### src/rtl/uart_tx_bridge.sv
// 8N1 UART transmitter fed by one-cycle character strobes from the core.
// A small FIFO absorbs bursts; characters arriving while it is full are dropped and counted.
`timescale 1ns/1ps

// state | meaning
// IDLE  | line high, waiting for a buffered character
// START | start bit (low) for CLKS_PER_BIT cycles
// DATA  | eight data bits, LSB first
// STOP  | stop bit (high); pops the next character at its end if one is waiting
module uart_tx_bridge #(
  parameter int CLKS_PER_BIT = 16,
  parameter int FIFO_DEPTH   = 8
) (
  input  logic                        clock,
  input  logic                        reset,
  input  logic                        in_valid,
  input  logic [7:0]                  in_ch,
  output logic                        in_ready,
  output logic                        tx,
  output logic                        busy,
  output logic [$clog2(FIFO_DEPTH):0] fifo_count,
  output logic                        overflow,
  output logic [15:0]                 drop_count
);

  localparam int PTR_W = $clog2(FIFO_DEPTH);
  localparam int CNT_W = PTR_W + 1;
  localparam logic [CNT_W-1:0] DEPTH_C   = CNT_W'(FIFO_DEPTH);
  localparam logic [15:0]      BAUD_LAST = 16'(CLKS_PER_BIT - 1);

  typedef enum logic [1:0] {IDLE, START, DATA, STOP} state_t;

  state_t           state;
  logic [15:0]      baud_cnt;
  logic [2:0]       bit_idx;
  logic [7:0]       shift;
  logic [7:0]       mem [FIFO_DEPTH];
  logic [PTR_W-1:0] wr_ptr;
  logic [PTR_W-1:0] rd_ptr;
  logic             push;
  logic             drop;
  logic             pop;
  logic             has_data;
  logic             baud_done;

  // Fullness is judged on the registered count, so a same-edge pop never rescues a strobe.
  assign has_data  = (fifo_count != '0);
  assign in_ready  = (fifo_count != DEPTH_C);
  assign push      = in_valid && in_ready;
  assign drop      = in_valid && !in_ready;
  assign baud_done = (baud_cnt == BAUD_LAST);
  assign pop       = has_data && ((state == IDLE) || ((state == STOP) && baud_done));
  assign busy      = (state != IDLE) || has_data;

  always_ff @(posedge clock) begin
    if (push) mem[wr_ptr] <= in_ch;
  end

  always_ff @(posedge clock or negedge reset) begin
    if (!reset) begin
      wr_ptr     <= '0;
      rd_ptr     <= '0;
      fifo_count <= '0;
      overflow   <= 1'b0;
      drop_count <= '0;
    end else begin
      if (push) wr_ptr <= wr_ptr + 1'b1;
      if (pop)  rd_ptr <= rd_ptr + 1'b1;
      case ({push, pop})
        2'b10:   fifo_count <= fifo_count + 1'b1;
        2'b01:   fifo_count <= fifo_count - 1'b1;
        default: fifo_count <= fifo_count;
      endcase
      overflow <= drop;
      if (drop && (drop_count != 16'hFFFF)) drop_count <= drop_count + 16'd1;
    end
  end

  always_ff @(posedge clock or negedge reset) begin
    if (!reset) begin
      state    <= IDLE;
      baud_cnt <= '0;
      bit_idx  <= '0;
      shift    <= '0;
      tx       <= 1'b1;
    end else begin
      case (state)
        IDLE: begin
          tx       <= 1'b1;
          baud_cnt <= '0;
          if (pop) begin
            shift <= mem[rd_ptr];
            tx    <= 1'b0;
            state <= START;
          end
        end
        START: begin
          if (baud_done) begin
            baud_cnt <= '0;
            bit_idx  <= '0;
            tx       <= shift[0];
            state    <= DATA;
          end else begin
            baud_cnt <= baud_cnt + 16'd1;
          end
        end
        DATA: begin
          if (baud_done) begin
            baud_cnt <= '0;
            if (bit_idx == 3'd7) begin
              tx    <= 1'b1;
              state <= STOP;
            end else begin
              bit_idx <= bit_idx + 3'd1;
              tx      <= shift[bit_idx + 3'd1];
            end
          end else begin
            baud_cnt <= baud_cnt + 16'd1;
          end
        end
        STOP: begin
          if (baud_done) begin
            baud_cnt <= '0;
            if (pop) begin
              shift <= mem[rd_ptr];
              tx    <= 1'b0;
              state <= START;
            end else begin
              state <= IDLE;
            end
          end else begin
            baud_cnt <= baud_cnt + 16'd1;
          end
        end
        default: begin
          tx    <= 1'b1;
          state <= IDLE;
        end
      endcase
    end
  end

endmodule

### config.mk
export PLATFORM = asap7
export DESIGN_NAME = uart_tx_bridge
export DESIGN_NICKNAME = d
export VERILOG_FILES = /design/src/rtl/uart_tx_bridge.sv
export SDC_FILE = /design/constraint.sdc
export NUM_CORES = 1
export LEC_CHECK = 0
export ABC_AREA = 1
export BUFFER_PORTS_ARGS = -buffer_cell BUFx2_ASAP7_75t_R
export CORE_UTILIZATION = 40
export CORNER = BC
export CTS_CLUSTER_DIAMETER = 30
export CTS_CLUSTER_SIZE = 16
export DETAILED_ROUTE_END_ITERATION = 12
export HOLD_SLACK_MARGIN = 12.0
export PLACE_DENSITY_LB_ADDON = 0.1
export RECOVER_POWER = 50
export SYNTH_ARGS = -nofsm -noshare
export SYNTH_HDL_FRONTEND = slang
export SYNTH_SLANG_ARGS = --single-unit
### constraint.sdc
# times in ps, capacitances in fF
create_clock -name clock -period 225 [get_ports clock]
set_input_delay 22.5 -clock clock [delete_from_list [all_inputs] [get_ports clock]]
set_output_delay 22.5 -clock clock [all_outputs]
set_load 2 [all_outputs]
==> results.yml, run 1 <==
yosys:
  postSynthAreaPerCell_sq_um: 0.1385
  synth_cell_types: 38
  syn_area_sq_um: 88.36
  ys_seq_area_frac: 0.4558
  synthArstFlopShare: 0.4711
  syn_inst: 638
  ys.flop_type: "DFFHQNx1"
  ys_seq_elements: 121
  yosys_warnings: 1
job:
  cap_violations: 0
critical_path:
  r2r-start: "state[1]"
  required_ps: 272
  path_buf_inv: 3
  path_max_fanout: 17
  cpPeakStageDelay_ps: 46
  cpMaxStageDelayCell: "DFFASRHQNx1"
  critPathTopFamily: "simple AND/OR/NAND/NOR gates"
  reg2reg_depth: 10
  cp.arrival_ps: 266
  r2r_end: "rd_ptr[2]"
  crit_path_frequent_cell: "NOR2x1"
  cp-end-kind: "flip-flop"
  crit_type: "flip-flop to flip-flop"
  worstSetupStartpointType: "flip-flop"
  rrSetupSlack_ps: 6
  crit_cells: 10
  path_cells: "AND2x4 > BUFx3 > NOR2x1 > INVx1 > AND2x2 > NAND2x2 > BUFx6f > NOR2x1 > NAND2x1 > XOR2x2"
floorplanning:
  core_sq_um: 215.7
  initial_core_util: 0.4096
  fp.dieH_um: 16.86
  fp.dieW_um: 16.86
  num_rows: 54
  ioPinCount: 35
  die_area_sq_um: 284.3
finish:
  multi_input_area_sq_um: 41.95
  final_nets: 816
  final_cell_area_sq_um: 106.1
  n_antenna_cell: 0
  nFillCells: 1144
  ff_latch_area_sq_um: 40.27
  drive_gt1_frac: 0.2742
  synthToLayoutAreaGrowth_pct: 20.12
global_route:
  grt_pass1_vias: 5600
  grt_overflow: 0
  grt_pass1_wl_um: 2781
  grtUsageTotal: 0.07614
  grt_max_degree: 35
power:
  p_clk_frac: 0.267
  switchingPower_mw: 1.048
  leakage_nw: 64.25
  swShare: 0.3156
  power_mw: 3.320
  power.density_nw_per_um2: 31290
  combPwrFrac: 0.310
  intPower_mw: 2.272
  vdd_drop_max_mv: 8.433
  seqPwrFrac: 0.423
drt:
  drt.antenna.violating_nets: 0
  drt_wl_total_um: 1699
  wire_per_inst_um: 1.837
  vias_per_cell: 6.298
  first_iter_violations: 131
  drc: 0
  vias: 5826
  dr.pass1.iters: 4
timing:
  finalSetupViolCount: 0
  slew_violations: 0
  hold_violations: 0
  relSlewSlack: 0.6635
  rsz0062_at_grt: "yes"
  finalCritPeriodShare: 0.9741
  period_minus_slack_ps: 219.2
  fmax_mhz: 4563
  finalClockSkew_ps: 4.056
  tightest_slew_ps: 107.7
worst_hold_path:
  hold_path_class: "input port to flip-flop"
  hp-start: "in_ch[3]"
  whs_endpoint: "mem[3][3]"
  hold_path_depth: 5
clock_network:
  clockBufferDepth: 2
  root_buffer: "BUFx4"
  cts.clk_slew.worst_paths_ps: 14
  cts_max_level: 4
  clkSinkCount: 121
  numCtsBuffers: 17
  cts_tree: "built"
  clkLatencyLatePin_ps: 62
placement:
  io_buffers: 34
  dp_hpwl_um: 1125
  gp_congestion: 0.5410
  dpl_cell_area_sq_um: 96.62
run_status:
  outcome: "completed"
## cell families after synthesis
| kind of cell | count (synthesis) | synth area share |
|---|---|---|
| other cells | 1 | 0.0004950 |
| fa+ha+maj | 1 | 0.002310 |
| xor+xnor | 24 | 0.04422 |
| flops | 121 | 0.4558 |
| buf+inv | 95 | 0.07178 |
| simple gates | 194 | 0.2116 |
| compound gates | 202 | 0.2139 |
## worst max path at each step
stage                 from       endpoint  slack, ps
4_1_cts        baud_cnt[0]   baud_cnt[11]          1
3_5_place_dp   baud_cnt[0]   baud_cnt[11]          4
6_report          state[1]      rd_ptr[2]          6
5_1_grt           state[1]      rd_ptr[2]      -0.04
2_1_floorplan  baud_cnt[2]  fifo_count[1]        -23
3_3_place_gp   baud_cnt[0]   baud_cnt[11]          8
## synthesized netlist by cell type, drive strengths merged (4+ instances only)
library cell  number  share of area
OAI21             13          0.017
NOR3               4         0.0073
AO21             161           0.16
NAND2             39          0.041
DFFHQN            64           0.21
BUF               34          0.041
AND2               8         0.0092
XOR2              23          0.042
AOI21             18          0.024
NAND3              5         0.0091
NOR2             104           0.11
AND3              21          0.022
INV               61          0.031
OA21               8         0.0092
DFFASRHQN         57           0.24
AND4               9          0.011
## final cells by class
| type | count | share of cell area |
|---|---|---|
| Inverter | 61 | 0.02569 |
| Timing Repair Buffer | 125 | 0.09823 |
| Tap cell | 108 | 0.02967 |
| Tie cell | 57 | 0.02349 |
| Multi-Input combinational cell | 421 | 0.3952 |
| Clock buffer | 20 | 0.03572 |
| Sequential cell | 121 | 0.3794 |
| Clock inverter | 12 | 0.01250 |
## stage by stage
stage               cells  hold slack, ps   TNS, ps  utilization  worst slack [ps]
finish                925           17.93         0       0.4920             5.827
global route          925           17.59  -0.03653       0.4920          -0.03653
CTS                   912           16.04         0       0.4861             1.002
detailed placement    838           39.80         0       0.4479             3.810
global placement      838           39.71         0       0.4479             8.177
floorplan             694          -3.292    -44.70            -            -23.05
## what timing repair did
item                                   in CTS  in global routing
setup buffers                               3                 13
endpoints found under the hold margin     101                  0
hold buffers                               39                  0
gates resized for setup                     1                  3
pin swaps                                   1                  8
setup endpoints to repair                   1                 17
## power groups by stage
| stage | clock network, mW | logic (mW) | registers, mW |
|---|---|---|---|
| after floorplan | 0 | 0.862 | 1.41 |
| after global placement | 0 | 0.957 | 1.43 |
| after detailed placement | 0 | 0.965 | 1.43 |
| after CTS | 0.899 | 1.02 | 1.41 |
| after global routing | 0.928 | 1.08 | 1.42 |
| final | 0.887 | 1.03 | 1.40 |
## tightest hold or removal path: stages
cell,delay (ps)
BUFx2,10
BUFx2,12
BUFx2,12
BUFx2,18
AO21x1,18
## flip-flops by register name, indices dropped and copies added, names as in the netlist, 2 cells and up
| name | flops |
|---|---|
| mem | 64 |
| state | 2 |
| fifo_count | 4 |
| drop_count | 16 |
| shift | 8 |
| rd_ptr | 3 |
| wr_ptr | 3 |
| bit_idx | 3 |
| baud_cnt | 16 |
## layout by cell type (no fill, tap or decap), types with 6 or more instances in the layout
cell type,instances
AO21x1,152
NOR2x1,98
BUFx2,80
DFFHQNx1,64
INVx1,59
DFFASRHQNx1,57
TIEHIx1,57
NAND2x1,35
BUFx3,35
AND3x1,20
XOR2x2,19
AOI21x1,18
BUFx10,16
OAI21x1,13
BUFx6f,11
AO21x2,9
OA21x2,8
NOR2x2,6
AND4x2,6
## metal layers
layer	vias to the layer above	wire, um	global-route usage
M7	-	0	0
M6	0	0	0
M5	0	20	0.01535
M4	22	120	0.02189
M3	225	794	0.1419
M2	3221	762	0.1937
M1	2358	-	-
No activity file was read; power rests on OpenSTA's default activity.
==> run 2: changes to the inputs <==
CORE_MARGIN = 1   (was default)
GPL_TIMING_DRIVEN = 0   (was default)
==> results.yml, run 2 (same netlist as run 1, synthesis figures left out) <==
timing:
  fmax_mhz: 4557
  tns_ps: 0
  slew_violations: 0
  period_minus_slack_ps: 219.4
  rsz0062_at_grt: "yes"
  finalSetupViolCount: 0
  relSlewSlack: 0.3527
  finalClockSkew_ps: 3.887
  finalCritPeriodShare: 0.9752
  tightest_slew_ps: 207.1
  whs_ps: 18.89
  hold_violations: 0
critical_path:
  path_cells: "NOR2x2 > AND2x4 > NAND2x2 > OAI21x1 > NAND2x2 > NOR2x2 > FAx1 > NAND2x1 > OA21x2"
  cpPeakStageDelay_ps: 48
  cpMaxStageDelayCell: "DFFASRHQNx1"
  crit_start: "baud_cnt[1]"
  path_max_fanout: 4
  cp-end-kind: "flip-flop"
  cp.arrival_ps: 265
  crit_type: "flip-flop to flip-flop"
  required_ps: 271
  worstSetupStartpointType: "flip-flop"
  r2r-start: "baud_cnt[1]"
floorplanning:
  ioPinCount: 35
  core_sq_um: 215.7
  initial_core_util: 0.4096
  fp.dieW_um: 16.86
  num_rows: 54
  die_area_sq_um: 284.3
  fp.dieH_um: 16.86
finish:
  finalNonFillerCells: 932
  ff_latch_area_sq_um: 40.27
  drive_gt1_frac: 0.2803
  layout_common_cells: "AO21x1 (152), NOR2x1 (99), BUFx2 (84)"
  regMostFlops: "mem"
  nFillCells: 1109
  final_common_cell: "AO21x1"
  reg.largest.list: "mem: 64 flops, baud_cnt: 16 flops, drop_count: 16 flops"
  final_cell_area_sq_um: 107.1
  synthToLayoutAreaGrowth_pct: 21.20
  largest_reg_flops: 64
  multi_input_area_sq_um: 41.83
  final_nets: 824
  n_antenna_cell: 0
clock_network:
  clockBufferDepth: 2
  root_buffer: "BUFx4"
  cts_tree: "built"
  cts_max_level: 4
  clkSinkCount: 121
  clkLatencyLatePin_ps: 62
  cts.clk_slew.worst_paths_ps: 11
  numCtsBuffers: 17
placement:
  dp_cells: 836
  dpl_cell_area_sq_um: 96.49
  gp_congestion: 0.5429
  io_buffers: 34
  dp_hpwl_um: 1245
power:
  leakage_nw: 65.31
  power.density_nw_per_um2: 31970
  power_mw: 3.423
  vdd_drop_max_mv: 7.898
global_route:
  grt_pass1_vias: 5656
  grtUsageTotal: 0.07753
  grt_overflow: 0
  grt_pass1_wl_um: 2785
  grt_max_degree: 58
drt:
  drc: 0
  drt.antenna.violating_nets: 0
  wire_per_inst_um: 1.892
  vias: 5937
  drt_wl_total_um: 1763
  vias_per_cell: 6.370
  first_iter_violations: 95
  dr.pass1.iters: 4
run_status:
  outcome: "completed"
worst_hold_path:
  hold_path_class: "input port to asynchronous set/reset pin"
job:
  cap_violations: 0
run 2: cell types whose count changed in the layout (fill, tap and decap cells not counted), moves of 2 or more:
cell | previous run | this run
BUFx2 | 80 | 84
BUFx3 | 35 | 41
BUFx12f | 0 | 3
INVx6 | 2 | 0
BUFx4f | 1 | 4
BUFx6f | 11 | 6
INVx5 | 4 | 1
run 2: through the flow:
step,setup slack [ps],utilization
final,5.570,0.4964
after detailed placement,-44.15,0.4473
after floorplan,-23.05,-
after global routing,-3.421,0.4964
after CTS,-0.3662,0.4884
after global placement,-38.19,0.4473
run 2: final cells by class:
class | count | share of cell area
multi-input combinational | 421 | 0.3906
sequential | 121 | 0.3760
timing repair buffer | 99 | 0.07216
clock buffer | 26 | 0.04561
buffer | 34 | 0.03363
tap | 108 | 0.02941
inverter | 61 | 0.02560
tie | 57 | 0.02328
clock inverter | 5 | 0.003676
run 2: layer usage:
layer  share of wire  up-vias  global-route usage  wire length [um]
M1                 -     2370                   -                 -
M7                 0        -                   0                 0
M2              0.40     3354              0.1705               705
M6                 0        0                   0                 0
M4             0.057       29             0.02230               101
M3              0.53      184              0.1650               927
M5             0.016        0             0.01779                28
run 2: final timing paths:
check | to | slack, ps | cells past startpoint
worst max-delay path | fifo_count[1] | 6 | 9
worst min-delay path | drop_count[4] | 19 | 3
worst max register to register | fifo_count[1] | 6 | 9
worst min register to register | shift[1] | 40 | 1
max in group asynchronous | tx | 120 | 3
min in group clock | overflow | 20 | 5
run 2: worst max-delay path: cells and delay by family (launching register included):
kind | cells | cell delay (ps)
flops | 1 | 48
compound gates | 2 | 30
simple gates | 6 | 82
fa+ha+maj | 1 | 42
run 2: power breakdown:
part	internal (mW)	leakage [nW]	switching, mW
Combinational	0.598	44.2	0.474
Clock	0.606	4.84	0.341
Sequential	1.20	16.3	0.200
run 2: what timing repair did:
item                                    4_1_cts  5_1_grt
endpoints found under the setup margin       20       15
gates cloned                                  0        0
pin swaps                                     7       11
hold endpoints to repair                    126        1
gates resized for setup                       1        1
hold buffers                                 33        1
setup buffers                                13       18
==> run 3: changes to the inputs <==
BUFFER_PORTS_ARGS = default   (was -buffer_cell BUFx2_ASAP7_75t_R)
CTS_BUF_LIST = BUFx8_ASAP7_75t_R   (was default)
DONT_BUFFER_PORTS = 1   (was default)
==> results.yml, run 3 (same netlist as run 1, synthesis figures left out) <==
finish:
  nFillCells: 1155
  final_cell_area_sq_um: 103.7
  synthToLayoutAreaGrowth_pct: 17.39
  regMostFlops: "mem"
  reg.largest.list: "mem: 64 flops, baud_cnt: 16 flops, drop_count: 16 flops"
  finalNonFillerCells: 899
  final_nets: 790
  layout_common_cells: "AO21x1 (152), NOR2x1 (99), DFFHQNx1 (64)"
  drive_gt1_frac: 0.2491
  final_common_cell: "AO21x1"
  largest_reg_flops: 64
  n_antenna_cell: 0
critical_path:
  cp.arrival_ps: 264
  cp-end-kind: "flip-flop"
  path_max_fanout: 10
  worstSetupStartpointType: "flip-flop"
  crit_type: "flip-flop to flip-flop"
  required_ps: 269
timing:
  setup_slack_ps: 4.407
  hold_violations: 0
  relSlewSlack: 0.3029
  slew_violations: 0
  period_minus_slack_ps: 220.6
  whs_ps: 14.12
  finalCritPeriodShare: 0.9804
  tightest_slew_ps: 223.1
  fmax_mhz: 4533
  rsz0062_at_grt: "yes"
  finalClockSkew_ps: 4.008
  finalSetupViolCount: 0
placement:
  dp_worst_setup_slack_ps: -45.91
  dp_hpwl_um: 1217
  dp_cells: 802
  io_buffers: 0
  dpl_cell_area_sq_um: 94.01
  gp_congestion: 0.5598
clock_network:
  cts_max_level: 4
  clkSinkCount: 121
  numCtsBuffers: 17
  cts_tree: "built"
  cts.clk_slew.worst_paths_ps: 13
  root_buffer: "BUFx8"
  clkLatencyLatePin_ps: 48
  clockBufferDepth: 2
power:
  leakage_nw: 61.67
  power.density_nw_per_um2: 30530
  power_mw: 3.166
  vdd_drop_max_mv: 8.059
global_route:
  grt_max_degree: 58
  grt_pass1_wl_um: 2794
  grt_overflow: 0
  grtUsageTotal: 0.07802
  grt_pass1_vias: 5319
drt:
  vias: 5763
  m2_length_um: 734
  wl_m3_um: 887
  vias_per_cell: 6.410
  dr.pass1.iters: 3
  wire_per_inst_um: 1.942
  drc: 0
  drt_wl_total_um: 1746
  drt.antenna.violating_nets: 0
  route.m4.wl_um: 92
  first_iter_violations: 156
floorplanning:
  num_rows: 54
  core_sq_um: 215.7
  fp.dieW_um: 16.86
  initial_core_util: 0.4096
  die_area_sq_um: 284.3
  ioPinCount: 35
  fp.dieH_um: 16.86
job:
  cap_violations: 0
run_status:
  outcome: "completed"
worst_hold_path:
  hold_path_class: "input port to flip-flop"
-- run 3: cell types whose count changed in the layout (fill, tap and decap cells not counted), moves of 2 or more --
cell,previous run,this run
BUFx2,84,49
BUFx8,0,18
INVx4,1,4
BUFx4,2,0
BUFx12,2,0
BUFx4f,4,1
INVx5,1,3
BUFx10,16,0
-- run 3: final timing paths --
check / from / endpoint / slack [ps] / depth (start not counted)
worst max-delay path: fifo_count[2] / mem[7][6] / 4 / 10
worst min-delay path: in_ch[5] / mem[6][5] / 14 / 3
worst max register to register: fifo_count[2] / mem[7][6] / 4 / 10
worst min register to register: shift[3] / shift[3] / 41 / 1
max in group asynchronous: reset / tx / 106 / 2
min in group asynchronous: reset / drop_count[7] / 14 / 2
-- run 3: cell type report --
type,count,area [sq um],share of cell area
Sequential cell,121,40.27,0.3882
Buffer,32,3.251,0.03135
Tie cell,57,2.493,0.02404
Tap cell,108,3.149,0.03036
Inverter,61,2.726,0.02629
Clock inverter,14,1.429,0.01378
Clock buffer,18,3.149,0.03036
Timing Repair Buffer,67,5.424,0.05229
Multi-Input combinational cell,421,41.83,0.4033
-- run 3: per-layer routing --
layer  global-route usage  share of wire
M7                      0              0
M6                      0              0
M5                0.01736          0.018
M4                0.02092          0.053
M3                 0.1586           0.51
M2                 0.1825           0.42
-- run 3: worst max-delay path: stages (launching register included) --
cell and delay, ps:
DFFASRHQNx1 46, AND3x4 28, NAND2x2 14, AND2x4 21, INVx4 7, NOR2x2 11, NAND2x1 15, NOR2x2 21
BUFx6f 21, NOR2x1 8, AO21x2 18
-- run 3: what timing repair did --
| item | in CTS | in global routing |
|---|---|---|
| setup buffers | 7 | 26 |
| hold endpoints to repair | 127 | 4 |
| hold buffers | 33 | 1 |
| pin swaps | 5 | 11 |
| gates resized for setup | 1 | 1 |
| endpoints found under the setup margin | 20 | 21 |
-- run 3: stage by stage --
step / TNS, ps / util
after global routing: -6.260 / 0.4808
after CTS: -0.5887 / 0.4713
after detailed placement: -148.3 / 0.4358
after floorplan: -44.70 / -
after global placement: -138.0 / 0.4358
final: 0 / 0.4808
-- run 3: power by group --
group | internal (mW) | leakage, nW | switching (mW) | total (mW)
Combinational | 0.550 | 41.7 | 0.458 | 1.01
Sequential | 1.20 | 16.3 | 0.193 | 1.40
Clock | 0.398 | 3.65 | 0.365 | 0.763
